===== src/rtl/gmii_tx_framer.sv =====
// GMII transmit framer: prepends preamble + SFD to a valid/ready octet stream,
// enforces a minimum inter-packet gap, flags source underruns and counts frames.
module gmii_tx_framer #(
  parameter int unsigned OCTET_WIDTH  = 8,
  parameter int unsigned PREAMBLE_LEN = 7,
  parameter int unsigned IPG_LEN      = 12,
  parameter int unsigned CNT_WIDTH    = 16
) (
  input  logic                   clk,
  input  logic                   mr_main_reset,
  input  logic [OCTET_WIDTH-1:0] s_data,
  input  logic                   s_valid,
  input  logic                   s_last,
  output logic                   s_ready,
  output logic                   tx_en,
  output logic [OCTET_WIDTH-1:0] txd,
  output logic                   busy,
  output logic                   underrun,
  output logic [CNT_WIDTH-1:0]   frames_sent
);

  localparam int unsigned MaxLen = (PREAMBLE_LEN > IPG_LEN) ? PREAMBLE_LEN : IPG_LEN;
  localparam int unsigned CntW   = $clog2(MaxLen + 1);

  localparam logic [CntW-1:0]        PreLenC  = CntW'(PREAMBLE_LEN);
  localparam logic [CntW-1:0]        IpgLastC = CntW'(IPG_LEN - 1);
  localparam logic [OCTET_WIDTH-1:0] PreOct   = OCTET_WIDTH'(8'h55);
  localparam logic [OCTET_WIDTH-1:0] SfdOct   = OCTET_WIDTH'(8'hD5);

  typedef enum logic [1:0] {
    StIdle,
    StPreamble,
    StData,
    StIpg
  } state_e;

  state_e                 r_state, w_state_nxt;
  logic [CntW-1:0]        r_cnt, w_cnt_nxt;
  logic                   r_tx_en, w_tx_en_nxt;
  logic [OCTET_WIDTH-1:0] r_txd, w_txd_nxt;
  logic                   r_underrun, w_underrun_nxt;
  logic [CNT_WIDTH-1:0]   r_frames, w_frames_nxt;

  // State and registered GMII outputs; reset truncates any frame in flight.
  always_ff @(posedge clk or negedge mr_main_reset) begin
    if (!mr_main_reset) begin
      r_state    <= StIdle;
      r_cnt      <= '0;
      r_tx_en    <= 1'b0;
      r_txd      <= '0;
      r_underrun <= 1'b0;
      r_frames   <= '0;
    end else begin
      r_state    <= w_state_nxt;
      r_cnt      <= w_cnt_nxt;
      r_tx_en    <= w_tx_en_nxt;
      r_txd      <= w_txd_nxt;
      r_underrun <= w_underrun_nxt;
      r_frames   <= w_frames_nxt;
    end
  end

  // Next-state and next-output logic for the framing sequence.
  always_comb begin
    w_state_nxt    = r_state;
    w_cnt_nxt      = r_cnt;
    w_tx_en_nxt    = r_tx_en;
    w_txd_nxt      = r_txd;
    w_underrun_nxt = 1'b0;
    w_frames_nxt   = r_frames;

    case (r_state)
      StIdle: begin
        w_tx_en_nxt = 1'b0;
        w_txd_nxt   = '0;
        // Start of frame: first preamble octet goes out now, nothing consumed.
        if (s_valid) begin
          w_tx_en_nxt = 1'b1;
          w_txd_nxt   = PreOct;
          w_cnt_nxt   = CntW'(1);
          w_state_nxt = StPreamble;
        end
      end

      StPreamble: begin
        if (r_cnt < PreLenC) begin
          w_txd_nxt = PreOct;
          w_cnt_nxt = r_cnt + CntW'(1);
        end else begin
          w_txd_nxt   = SfdOct;
          w_state_nxt = StData;
        end
      end

      StData: begin
        if (s_valid) begin
          w_tx_en_nxt = 1'b1;
          w_txd_nxt   = s_data;
          if (s_last) begin
            w_frames_nxt = r_frames + CNT_WIDTH'(1);
            w_cnt_nxt    = '0;
            w_state_nxt  = StIpg;
          end
        end else begin
          // Source ran dry mid-frame: abort and still honour the gap.
          w_tx_en_nxt    = 1'b0;
          w_txd_nxt      = '0;
          w_underrun_nxt = 1'b1;
          w_cnt_nxt      = '0;
          w_state_nxt    = StIpg;
        end
      end

      StIpg: begin
        w_tx_en_nxt = 1'b0;
        w_txd_nxt   = '0;
        w_cnt_nxt   = r_cnt + CntW'(1);
        if (r_cnt == IpgLastC) begin
          w_state_nxt = StIdle;
        end
      end

      default: begin
        w_state_nxt = StIdle;
      end
    endcase
  end

  assign s_ready     = (r_state == StData);
  assign busy        = (r_state != StIdle);
  assign tx_en       = r_tx_en;
  assign txd         = r_txd;
  assign underrun    = r_underrun;
  assign frames_sent = r_frames;

endmodule

===== config.mk =====
export PLATFORM = asap7
export DESIGN_NAME = gmii_tx_framer
export DESIGN_NICKNAME = d
export VERILOG_FILES = /design/src/rtl/gmii_tx_framer.sv
export SDC_FILE = /design/constraint.sdc
export NUM_CORES = 1
export LEC_CHECK = 0
export BUFFER_PORTS_ARGS = -buffer_cell BUFx2_ASAP7_75t_R
export CAP_MARGIN = 20
export CORE_ASPECT_RATIO = 0.8
export CORE_UTILIZATION = 45
export CORNER = WC
export DETAILED_ROUTE_END_ITERATION = 10
export GPL_TIMING_DRIVEN = 0
export HOLD_SLACK_MARGIN = 2.0
export PLACE_DENSITY = 0.69
export SYNTH_ARGS = -nofsm -noshare
export SYNTH_HDL_FRONTEND = slang
export SYNTH_SLANG_ARGS = --single-unit

===== constraint.sdc =====
# times in ps, capacitances in fF
create_clock -name clk -period 550 [get_ports clk]
set_input_delay 82.5 -clock clk [delete_from_list [all_inputs] [get_ports clk]]
set_output_delay 82.5 -clock clk [all_outputs]
set_load 2 [all_outputs]

==> impl_results.md <==
- Pwr dens: roughly 6500 nW/um^2
- Die Area: just over 80 um^2
- VDD IR max: 0.002739 V
- Die Wd: approximately 10 um
- Netlist cell types: 24
- DP Area: roughly 28 um^2
- Skew-Pair Late Insertion Delay: 77 ps
- Cells after synthesis: ~150
- Clk root buf: BUFx2
- Avg Inst Size Synth: between 0.15 and 0.2 um^2
- Crit. End Element: flop
- Io pins: 40
- Vert. Die Dim: ~8.3 um
- Final Util: 59.16%
- Fmax: a little under 2000 MHz
- Design Area, Final: about 29 um^2
- Critical setup path kind: flop to flop
- Post-synthesis register bit count: 32
- Setup Buffers After CTS: 0
- First-pass GRT wire length: 588 um
- RePlAce Congestion: 0.5197
- Post-DRT Antenna Nets: 0
- Critical Path Source Type: flop
- Routed WL: between 300 and 400 um
- HPWL after DPL: 270.4 um
- Rel. slew slack: roughly 33%
- Drt wl/cell: 1.289 um
- CTS Hold Buffers Added: 0
- Max Cap Viol: 0
- CP required: around 600 ps
- CTS Buf Count: 5
- Hold crit path type: primary input to flop
- Data arrival, critical path: 550 ps
- Post-Route Setup TNS: 0 ps
- Vias per inst: 5.355
- Tcrit/Tclk final: 91.37%
- # clock sinks: 32
- PostCTS Resize Cnt: 0
- H-tree depth: 2
- Hold Violations, Final: 0
- Sequential element share of the synthesized area: between 50% and 60%
- Rows: 23
- Total track usage: under 10%
- Vias in the first global route: around 1400
- Core footprint: 48.62 um^2
- Yosys warns: 1
- Drt drc: 0
- Largest net degree at the start of global routing: 33
- Clock Skew: ~8.5 ps
- Remaining global-route overflow: 0
- Synth Cell Area: 22.50 um^2
- Initial drt markers: 12
- Final setup viols: 0
- Run status: finished, final reports clean
- Final Slew Violations: 0
- Clock tree buffer depth: 2
- Port-buffer cells: 39
- RSZ-0062 raised after global routing: no
- Clk slew on worst S/H paths: ~53 ps
- Critical Path Fanout Max: 8
- Vias post-DR: about 1500
- Measured slew at the worst slew-check pin: approximately 210 ps
- # diodes: 0
- Period minus WS final: approximately 500 ps
- Nets: ~240
- CTS tree: done
- Share of layout cells above drive strength 1: between 30% and 40%
- Starting Density: a little under half
- Leakage power: about 250 nW
- Drt pass-1 iters: 2
- Layout area overhead: 27.87%
-- synth_stat cells --
master,count,area share [%]
DFFASRHQNx1,32,54
AOI21x1,1,0.52
OAI21x1,4,2.1
INVx1,34,6.6
XNOR2x1,3,2.3
NOR3x1,1,0.71
INVx2,1,0.26
AO221x1,1,0.65
BUFx2,3,0.97
AO21x1,12,4.7
AO22x1,3,1.7
OR3x1,9,3.5
NOR2x1,3,1.2
OR2x2,3,1.2
AND2x2,11,4.3
AND3x1,5,1.9
OR4x1,5,2.3
AOI221x1,1,0.91
BUFx3,1,0.39
AOI211x1,1,0.78
NAND2x1,2,0.78
OR5x1,2,1.0
XNOR2x2,10,7.1
TIEHIx1,1,0.19
-- metal layers --
layer  vias up  global-route usage, %  wire (um)
M7           -                      0          0
M6           0                      0          0
M5           0                  3.234         23
M4          27                  2.467         31
M3          69                  9.847        150
M2         781                  12.54        146
M1         585                      -          -
-- power by group --
group / total [mW] / switching (mW) / internal [mW]
combinational: 0.0795 / 0.0410 / 0.0384
clock: 0.0338 / 0.0192 / 0.0146
sequential: 0.0740 / 0.00907 / 0.0649
total: 0.187 / 0.0693 / 0.118
-- final cells by class --
| type | instances | area (um^2) |
|---|---|---|
| Buffer | 4 | 0.3062 |
| Clock buffer | 6 | 0.5686 |
| Clock inverter | 2 | 0.1604 |
| Fill cell | 268 | 19.86 |
| Inverter | 35 | 1.545 |
| Multi-Input combinational cell | 77 | 8.471 |
| Sequential cell | 32 | 12.13 |
| Tap cell | 46 | 1.341 |
| Tie cell | 32 | 1.400 |
| Timing Repair Buffer | 39 | 2.843 |
-- cell usage in the layout (no fill, tap or decap), types with 4 or more instances in the layout --
cell type,count
AND2x2,11
AND3x1,5
AO21x1,12
BUFx2,47
DFFASRHQNx1,32
INVx1,34
OAI21x1,4
OR3x1,9
OR4x1,5
TIEHIx1,32
XNOR2x2,10
-- worst max-delay path, cell delays in order (launching register included) --
cell and delay [ps]:
DFFASRHQNx1 127, INVx2 39, OR5x1 98, OR4x1 66
BUFx3 40, OR5x1 81, XNOR2x1 20
-- cell families after synthesis --
| family | Yosys count | synth area share (%) |
|---|---|---|
| and+or+nand+nor | 41 | 16.85 |
| buffers and inverters | 39 | 8.231 |
| DFF | 32 | 53.92 |
| AOI/OAI and AO/OA | 23 | 11.34 |
| xor gates and xnor gates | 13 | 9.462 |
| other | 1 | 0.1944 |
-- through the flow --
stage / power (mW) / hold WS (ps) / cells / setup WS, ps
floorplan: 0.1358 / 54.25 / 180 / 78.79
CTS: 0.1889 / 22.32 / 273 / 46.41
global placement: 0.1554 / 100.3 / 265 / 52.23
global route: 0.1951 / 17.23 / 273 / 31.88
detailed placement: 0.1557 / 101.0 / 265 / 53.97
finish: 0.1873 / 24.98 / 273 / 47.45
-- final timing paths --
check / endpoint / startpoint / cells past startpoint / slack [ps]
hold reg to reg: frames_sent[15]$_DFFE_PN0P_ / frames_sent[15]$_DFFE_PN0P_ / 2 / 100
setup / recovery: frames_sent[15]$_DFFE_PN0P_ / r_state[0]$_DFFE_PN0P_ / 6 / 47
hold / removal: txd[5]$_DFF_PN0_ / s_data[5] / 2 / 25
min in group asynchronous: txd[4]$_DFF_PN0_ / mr_main_reset / 1 / 36
max in group asynchronous: frames_sent[14]$_DFFE_PN0P_ / mr_main_reset / 1 / 459
setup reg to reg: frames_sent[15]$_DFFE_PN0P_ / r_state[0]$_DFFE_PN0P_ / 6 / 47
-- sequential cells by signal, indices dropped and copies added, names as in the netlist --
signal / count
underrun: 1
tx_en: 1
txd: 8
frames_sent: 16
r_state: 2
r_cnt: 4
(Power assumes the default switching activity.)
